**src/rtl/cpu_pkg.sv**
```systemverilog
// Shared CPU definitions: M-extension func3 encodings, mul/div FSM states, datapath width.
package cpu_pkg;

  localparam int unsigned XLEN = 32;

  localparam logic [2:0] F3_MUL    = 3'b000;
  localparam logic [2:0] F3_MULH   = 3'b001;
  localparam logic [2:0] F3_MULHSU = 3'b010;
  localparam logic [2:0] F3_MULHU  = 3'b011;
  localparam logic [2:0] F3_DIV    = 3'b100;
  localparam logic [2:0] F3_DIVU   = 3'b101;
  localparam logic [2:0] F3_REM    = 3'b110;
  localparam logic [2:0] F3_REMU   = 3'b111;

  typedef enum logic [1:0] {
    MD_IDLE,
    MD_MUL,
    MD_DIV,
    MD_DONE
  } muldiv_state_e;

  function automatic logic [XLEN-1:0] abs_if(input logic en, input logic [XLEN-1:0] v);
    return (en && v[XLEN-1]) ? -v : v;
  endfunction

endpackage

```
**src/rtl/div_core.sv**
```systemverilog
// Restoring unsigned divider datapath: one quotient bit per step, dividend shifts out of quo_q.
// The *_nxt outputs show the values the current step will register.
module div_core
  import cpu_pkg::*;
(
  input  logic            clk,
  input  logic            rst,
  input  logic            load_i,
  input  logic            step_i,
  input  logic [XLEN-1:0] dividend_i,
  input  logic [XLEN-1:0] divisor_i,
  output logic [XLEN-1:0] quo_nxt_o,
  output logic [XLEN-1:0] rem_nxt_o
);

  logic [XLEN-1:0] quo_q, rem_q, dvs_q;
  logic [XLEN:0]   shifted;

  // Partial remainder is always below the divisor, so the trial subtraction fits in XLEN bits.
  always_comb begin
    shifted = {rem_q, quo_q[XLEN-1]};
    if (shifted >= {1'b0, dvs_q}) begin
      rem_nxt_o = shifted[XLEN-1:0] - dvs_q;
      quo_nxt_o = {quo_q[XLEN-2:0], 1'b1};
    end else begin
      rem_nxt_o = shifted[XLEN-1:0];
      quo_nxt_o = {quo_q[XLEN-2:0], 1'b0};
    end
  end

  always_ff @(posedge clk or posedge rst) begin
    if (rst) begin
      quo_q <= '0;
      rem_q <= '0;
      dvs_q <= '0;
    end else if (load_i) begin
      quo_q <= dividend_i;
      rem_q <= '0;
      dvs_q <= divisor_i;
    end else if (step_i) begin
      quo_q <= quo_nxt_o;
      rem_q <= rem_nxt_o;
    end
  end

endmodule

```
**src/rtl/ex_muldiv_unit.sv**
```systemverilog
// EX-stage iterative RV32M unit: 2-cycle multiply, 33-cycle divide, 1-cycle divide special cases.
// Stalls the front end until the result is registered; the result is held until the EX stage advances.
module ex_muldiv_unit #(
  parameter int unsigned XLEN = 32
) (
  input  logic            clk,
  input  logic            rst,
  input  logic            start,
  input  logic            flush,
  input  logic            advance,
  input  logic [2:0]      func3,
  input  logic [XLEN-1:0] op_a,
  input  logic [XLEN-1:0] op_b,
  output logic            stall_req,
  output logic            result_valid,
  output logic [XLEN-1:0] result
);
  import cpu_pkg::*;

  localparam int unsigned CNT_W = $clog2(XLEN);

  muldiv_state_e     state_q, state_d;
  logic [XLEN-1:0]   a_q, b_q, res_q, res_d;
  logic [1:0]        f3_q;
  logic [CNT_W-1:0]  cnt_q;
  logic              capture, div_load, div_step, res_we;

  logic              in_div, in_signed, in_rem, in_special;
  logic [XLEN-1:0]   special_res;
  logic              mul_sa, mul_sb;
  logic [2*XLEN-1:0] mul_ea, mul_eb, prod;
  logic [XLEN-1:0]   mul_res, div_res, quo_nxt, rem_nxt;
  logic              neg_q, neg_r;

  always_comb begin
    in_div    = func3 inside {F3_DIV, F3_DIVU, F3_REM, F3_REMU};
    in_signed = func3 inside {F3_DIV, F3_REM};
    in_rem    = func3 inside {F3_REM, F3_REMU};
    if (op_b == '0) begin
      in_special  = 1'b1;
      special_res = in_rem ? op_a : '1;
    end else begin
      in_special  = in_signed && (op_a == {1'b1, {(XLEN-1){1'b0}}}) && (op_b == '1);
      special_res = in_rem ? '0 : op_a;
    end
  end

  always_comb begin
    mul_sa = 1'b0;
    mul_sb = 1'b0;
    case ({1'b0, f3_q})
      F3_MULH:          begin mul_sa = 1'b1; mul_sb = 1'b1; end
      F3_MULHSU:        mul_sa = 1'b1;
      F3_MUL, F3_MULHU: ;
      default:          ;
    endcase
    mul_ea  = {{XLEN{mul_sa & a_q[XLEN-1]}}, a_q};
    mul_eb  = {{XLEN{mul_sb & b_q[XLEN-1]}}, b_q};
    prod    = mul_ea * mul_eb;
    mul_res = ({1'b0, f3_q} == F3_MUL) ? prod[XLEN-1:0] : prod[2*XLEN-1:XLEN];
  end

  // f3_q[0] marks the unsigned variants, f3_q[1] selects remainder over quotient.
  always_comb begin
    neg_q   = ~f3_q[0] & (a_q[XLEN-1] ^ b_q[XLEN-1]);
    neg_r   = ~f3_q[0] & a_q[XLEN-1];
    div_res = f3_q[1] ? (neg_r ? -rem_nxt : rem_nxt) : (neg_q ? -quo_nxt : quo_nxt);
  end

  div_core u_div_core (
    .clk        (clk),
    .rst        (rst),
    .load_i     (div_load),
    .step_i     (div_step),
    .dividend_i (abs_if(in_signed, op_a)),
    .divisor_i  (abs_if(in_signed, op_b)),
    .quo_nxt_o  (quo_nxt),
    .rem_nxt_o  (rem_nxt)
  );

  always_ff @(posedge clk or posedge rst) begin
    if (rst) state_q <= MD_IDLE;
    else     state_q <= state_d;
  end

  always_comb begin
    state_d   = state_q;
    stall_req = 1'b0;
    capture   = 1'b0;
    div_load  = 1'b0;
    div_step  = 1'b0;
    res_we    = 1'b0;
    res_d     = res_q;
    case (state_q)
      MD_IDLE: if (start) begin
        stall_req = 1'b1;
        capture   = 1'b1;
        if (!in_div) begin
          state_d = MD_MUL;
        end else if (in_special) begin
          state_d = MD_DONE;
          res_we  = 1'b1;
          res_d   = special_res;
        end else begin
          state_d  = MD_DIV;
          div_load = 1'b1;
        end
      end
      MD_MUL: begin
        stall_req = 1'b1;
        res_we    = 1'b1;
        res_d     = mul_res;
        state_d   = MD_DONE;
      end
      MD_DIV: begin
        stall_req = 1'b1;
        div_step  = 1'b1;
        if (cnt_q == '0) begin
          res_we  = 1'b1;
          res_d   = div_res;
          state_d = MD_DONE;
        end
      end
      MD_DONE: if (advance) state_d = MD_IDLE;
      default: state_d = MD_IDLE;
    endcase
    // Kill wins over everything; reset also keeps the stall low while it is held.
    if (flush || rst) begin
      state_d   = MD_IDLE;
      stall_req = 1'b0;
      capture   = 1'b0;
      div_load  = 1'b0;
      div_step  = 1'b0;
      res_we    = 1'b0;
    end
  end

  always_ff @(posedge clk or posedge rst) begin
    if (rst) begin
      a_q   <= '0;
      b_q   <= '0;
      f3_q  <= '0;
      cnt_q <= '0;
      res_q <= '0;
    end else begin
      if (capture) begin
        a_q  <= op_a;
        b_q  <= op_b;
        f3_q <= func3[1:0];
      end
      if (div_load)      cnt_q <= CNT_W'(XLEN - 1);
      else if (div_step) cnt_q <= cnt_q - 1'b1;
      if (res_we)        res_q <= res_d;
    end
  end

  assign result_valid = (state_q == MD_DONE);
  assign result       = res_q;

endmodule

```
**config.mk**
```make
export PLATFORM = ihp-sg13g2
export DESIGN_NAME = ex_muldiv_unit
export DESIGN_NICKNAME = d
export VERILOG_FILES = /design/src/rtl/cpu_pkg.sv /design/src/rtl/div_core.sv /design/src/rtl/ex_muldiv_unit.sv
export SDC_FILE = /design/constraint.sdc
export NUM_CORES = 2
export LEC_CHECK = 0
export ABC_CLOCK_PERIOD_IN_PS = 5700
export BUFFER_PORTS_ARGS = -buffer_cell sg13g2_buf_2
export CORE_UTILIZATION = 25
export CTS_BUF_LIST = sg13g2_buf_16
export DETAILED_ROUTE_END_ITERATION = 10
export GPL_ROUTABILITY_DRIVEN = 0
export GPL_TIMING_DRIVEN = 0
export SETUP_SLACK_MARGIN = 0.02
export SLEW_MARGIN = 20
export SYNTH_ARGS = -nofsm -noshare
export SYNTH_HDL_FRONTEND = slang
export SYNTH_HIERARCHICAL = 1
export SYNTH_SLANG_ARGS = --single-unit
```
**constraint.sdc**
```tcl
create_clock -name clk -period 5.7 [get_ports clk]
set_input_delay 1.14 -clock clk [delete_from_list [all_inputs] [get_ports clk]]
set_output_delay 1.14 -clock clk [all_outputs]
set_load 0.01 [all_outputs]
```
# Word-level counts from Yosys, hierarchy flattened
# Index checks and enable logic that the tools add are counted.
# totals
regBits	201
in_bits	72
out_inout_bits	34
wordCells	109
# classes
addsub	6
n_mul	1
order_cmp	1
eq_ne	18
muxes	50
bitwise	6
reduce_logical	18
# ops
op	n
2-to-1 mux 32 bit	18
negator 32 bit	4
case mux 32 bit (3 select lines)	1
== test 32 bit (second input constant)	2
multiplier 33 x 33 -> 64 bit	1
greater-or-equal comparator 33 x 32 -> 1 bit	1
zero test 32 bit	1
subtractor 32 bit	1
2-to-1 mux 1 bit	21
== test 3 bit (second input constant)	4
2-to-1 mux 2 bit	5
2-to-1 mux 5 bit	2
!= test 2 bit (second input constant)	4
case mux 2 bit (4 select lines)	1
== test 2 bit (second input constant)	3
!= test 3 bit (second input constant)	2
AND reduction 6 bit	1
nonzero test 2 bit	3
zero test 5 bit	1
subtractor 5 x 1 -> 5 bit (second input constant)	1
bitwise AND 1 bit	4
== test 2 x 1 -> 1 bit (second input constant)	2
logical AND 1 bit	4
zero test 2 bit	2
10 further kinds	11

# Longest topological paths before layout
# logic_depth
ltp_word	11
mapped_depth	50
mapped_depth_nobuf	38

# Hierarchy
# Netlist, hierarchy kept.
# by_module_without_submodules
module	n_inst	cells_each	area_per_inst_um2	seq_area_each_um2
ex_muldiv_unit	1	10625	115265.6	5143.8
div_core	1	921	12541.1	4702.9

# Least setup slack after synthesis
# No wires, ideal clock.
# synth_timing
path_type	register -> register
from	register a_q[7]
to	register res_q[21], in the netlist result[21]
setup_ps	117
arrival_time_ps	4936
required_ps	5583
path_slack_ps	647
path_stages_with_launch	47
path_buffers	11
cell_sequence	dfrbpq_1 > buf_8 > buf_4 > buf_8 > nand2_1 > xnor2_1 > xnor2_1 > o21ai_1 > nand2_1 > xnor2_1 > buf_1 > mux2_1 > and4_1 > buf_1 > a21o_1 > buf_1 > nand4_1 > buf_2 > (+11 left out) > o21ai_1 > buf_2 > a221oi_1 > nor3_2 > o21ai_1 > a21oi_2 > a21oi_2 > o21ai_1 > a21o_1 > a21o_1 > buf_1 > o21ai_1 > a21oi_1 > or3_1 > a21oi_1 > o21ai_1 > a221oi_1 > a21o_1
# synth_via
elab_chain_cells	3
# synth_rtl
element	line	rtl
from (decl)	ex_muldiv_unit.sv:23	logic [XLEN-1:0] a_q, b_q, res_q, res_d;
from (signal assigned)	ex_muldiv_unit.sv:147	a_q <= op_a;
multiplier 33 x 33 -> 64 bit	ex_muldiv_unit.sv:59	prod = mul_ea * mul_eb;
2-to-1 mux 32 bit	ex_muldiv_unit.sv:60	mul_res = ({1'b0, f3_q} == F3_MUL) ? prod[XLEN-1:0] : prod[2*XLEN-1:XLEN];
case mux 32 bit (3 select lines)	ex_muldiv_unit.sv:94	case (state_q)
to (signal assigned)	ex_muldiv_unit.sv:153	if (res_we) res_q <= res_d;
to (decl)	ex_muldiv_unit.sv:23	
# Every way passes these cells.
# A chain may end at the register's enable or synchronous reset.

# Worst setup path in the final report
# layout_timing
from	register a_q[28]
to	register res_q[15], in the netlist result[15]
# The elaborated chain is that of the path after synthesis.

==> impl_metrics.tcl <==
set metrics [dict create \
    status "complete, but fails checks" \
    violations "negative setup slack" \
    netlist_instances 11546 \
    endpoint_kind "register" \
    final_max_slew_viol_count 0 \
    r2r_end "result[15]" \
    worstSetupPathDepth 48 \
    critical_path_required_ns 5.83 \
    ys_warn_count 4 \
    synth_area_leader_cell "xnor2_1" \
    arrival_ns 7.17 \
    cts_root_buf "buf_16" \
    ys_ff_latch 201 \
    drive_gt1_share_pct 10.4 \
    clock_path_buffers 3 \
    grt_pass1_vias 75077 \
    yosys_most_used_dff "dfrbpq_1" \
    ys_top_cells_by_area "xnor2_1 21%, nand2_1 11%, o21ai_1 8.5%" \
    portBuffers 44 \
    taps 0 \
    crit_type "reg -> reg" \
    grt_first_pass_wirelength_um 586000 \
    drc_errors 0 \
    synth_area_per_cell_um2 11.1 \
    wl_per_cell_um 33.5 \
    ant_nets 0 \
    critPathLaunchType "register" \
    drt_pass1_iterations 6 \
    antenna_found_initial 9 \
    die_h_um 750 \
    htreeDepth 2 \
    antennaDiodeCount 0 \
    start_util_pct 25.2 \
    pin_count 106 \
    cts_buffers 31 \
    multi_input_area_um2 102000 \
    core_region_area_um2 508000 \
    synth_cell_type_count 40 \
    timing.final.ws_setup_ns -1.34 \
    drv_fanout 0 \
    core.rowCount 188 \
    routed_wirelength_um 423000 \
    seq_area_um2 9890 \
    slowest_delay_ns 0.35 \
    insertion_delay_ns 0.27 \
    maxCapViolCount 0 \
    fill_cells 35549 \
    vias_per_cell 6.64 \
    crit_buf_inv 22 \
    critPathLaunch "a_q[28]" \
    layout.nets 12718 \
    crit_fanout 8 \
    grt_usage_pct 9.08 \
    finalSetupViolations 32 \
    hpwl_um 359000 \
    r2r_start "a_q[28]" \
    hold_viol_final 0 \
    worstMarginPinSlew_ns 0.947 \
    grt_overflow_total 0 \
    crit_slowest_cell "xor2_1" \
    via_count 83920 \
    clock-sinks 201 \
    rsz0062_at_grt "yes" \
    drtIter0Drc 7907 \
    relSlewSlack_pct 62.3 \
    die_w_um 750 \
    finalClockSkew_ns 0.0124 \
    cts_tree "done" \
    period_needed_ns 7.04 \
    synth.top_cell.area_share_pct 21.1 \
    r2r_setup_slack_ns -1.34 \
    area_growth_pct 11.4 \
    min_path_type "reg -> reg" \
    syn_nets 11618 \
    crit_top_cell "buf_1" \
    die_area_um2 563000 \
    cp_top_family "XOR/XNOR gates" \
    grt_max_degree 9 \
    yosysSeqAreaShare_pct 7.70 \
    clk_pin_slew_ns 0.03 \
    worst-r2r-cell-count 48 \
    period_share_pct 124 \
    crit_end "result[15]" \
    fin_tns_setup_ns -26.47 \
    netlist_area_um2 128000 \
    max_freq_mhz 142 \
]
## cells in the final DEF (no fill, tap or decap), types with 20 or more instances in the layout
cell type  Yosys  routed
a21o_1       274     272
a21oi_1      720     655
a21oi_2       12      77
a221oi_1     114     114
a22oi_1      232     232
and2_1       341     339
and3_1        50      49
and4_1        30      30
buf_1        837    1430
buf_16        20      87
buf_2        203     446
buf_4        132     206
buf_8        188     312
dfrbpq_1     201     177
dfrbpq_2       0      24
inv_1        271     264
mux2_1       141     139
nand2_1     1889    1840
nand2_2       11      60
nand2b_1     221     217
nand3_1      190     190
nand3b_1      28      28
nand4_1      226     226
nor2_1       814     798
nor2_2         4      20
nor2b_1      149     144
nor3_1       180     160
nor3_2         7      27
nor4_1        41      31
o21ai_1     1194    1194
or2_1        256     254
or3_1         63      63
xnor2_1     1854    1854
xor2_1       626     626
## metal layers
metal	global-route usage [%]	wire length, um
Metal2	20.2	178000
Metal3	14.4	182000
Metal4	2.16	60000
Metal5	0.171	3410
## how the worst min path moves through the flow
stage | from | end | slack [ns] | cells past startpoint
finish | result[31] | result[31] | 0.28 | 2
global route | result[17] | result[17] | 0.30 | 2
CTS | result[13] | result[13] | 0.28 | 2
detailed placement | result[13] | result[13] | 0.28 | 2
global placement | result[31] | result[31] | 0.27 | 2
floorplan | result[31] | result[31] | 0.29 | 2
## layout make-up
cell class	instances	share of cell area [%]
Timing Repair Buffer	1085	8.15
Clock inverter	1	0.00382
Clock buffer	34	1.08
Multi-Input combinational cell	9693	71.8
Inverter	272	1.05
Sequential cell	201	6.95
Buffer	1362	10.9
## synth_stat cells, drive strengths merged (151+ instances only)
cell / instances
nand3: 190
xor2: 626
a21oi: 732
nand2: 1900
nor2: 818
nor2b: 151
nand2b: 222
inv: 272
nor3: 187
a22oi: 232
dfrbpq: 201
o21ai: 1194
and2: 341
or2: 256
a21o: 275
buf: 1380
xnor2: 1854
nand4: 226
## stage by stage
step | utilization [%] | instance area, um^2 | cells | hold slack [ns] | setup slack (ns)
6_report | 28.0 | 142000 | 12648 | 0.282 | -1.34
5_1_grt | 28.0 | 142000 | 12648 | 0.298 | -1.84
4_1_cts | 26.9 | 136000 | 12363 | 0.285 | -1.70
3_5_place_dp | 26.1 | 132000 | 12173 | 0.277 | -3.70
3_3_place_gp | 25.2 | 128000 | 11590 | 0.273 | -2.29
2_1_floorplan | - | 128000 | 11546 | 0.287 | 0.647
## kinds of logic (layout without fill, tap and decap cells)
logic type / Yosys count / in the layout / synth area share, %
buffers and inverters: 1652 / 2754 / 13.0
AOI/OAI and AO/OA: 2547 / 2547 / 19.7
and+or+nand+nor: 4525 / 4525 / 29.4
DFF: 201 / 201 / 7.70
muxes: 141 / 141 / 2.00
xor gates and xnor gates: 2480 / 2480 / 28.2
## what timing repair did
item                                    in CTS  in global routing
gates resized for setup                    310                618
setup buffers                              156                304
endpoints found under the hold margin        0                  0
pin swaps                                  135                396
hold buffers                                 0                  0
endpoints found under the setup margin     114                127
## state kept, by name, summed over array words and instances (netlist names)
signal            cells
u_div_core/dvs_q     32
u_div_core/quo_q     32
cnt_q                 5
a_q                  32
f3_q                  2
u_div_core/rem_q     32
state_q               2
b_q                  32
result               32
## worst reg2reg max path, delay by kind of cell (launching register included)
| family | cells | stage delay (ns) |
|---|---|---|
| xor+xnor | 17 | 2.73 |
| buf+inv | 22 | 2.67 |
| mux | 1 | 0.17 |
| compound gates | 3 | 0.38 |
| simple gates | 5 | 0.62 |
| flops | 1 | 0.34 |
Power is left out: the tool's default activity adds up to more than one toggle a clock period on the data nets, which glitch-free logic cannot reach.
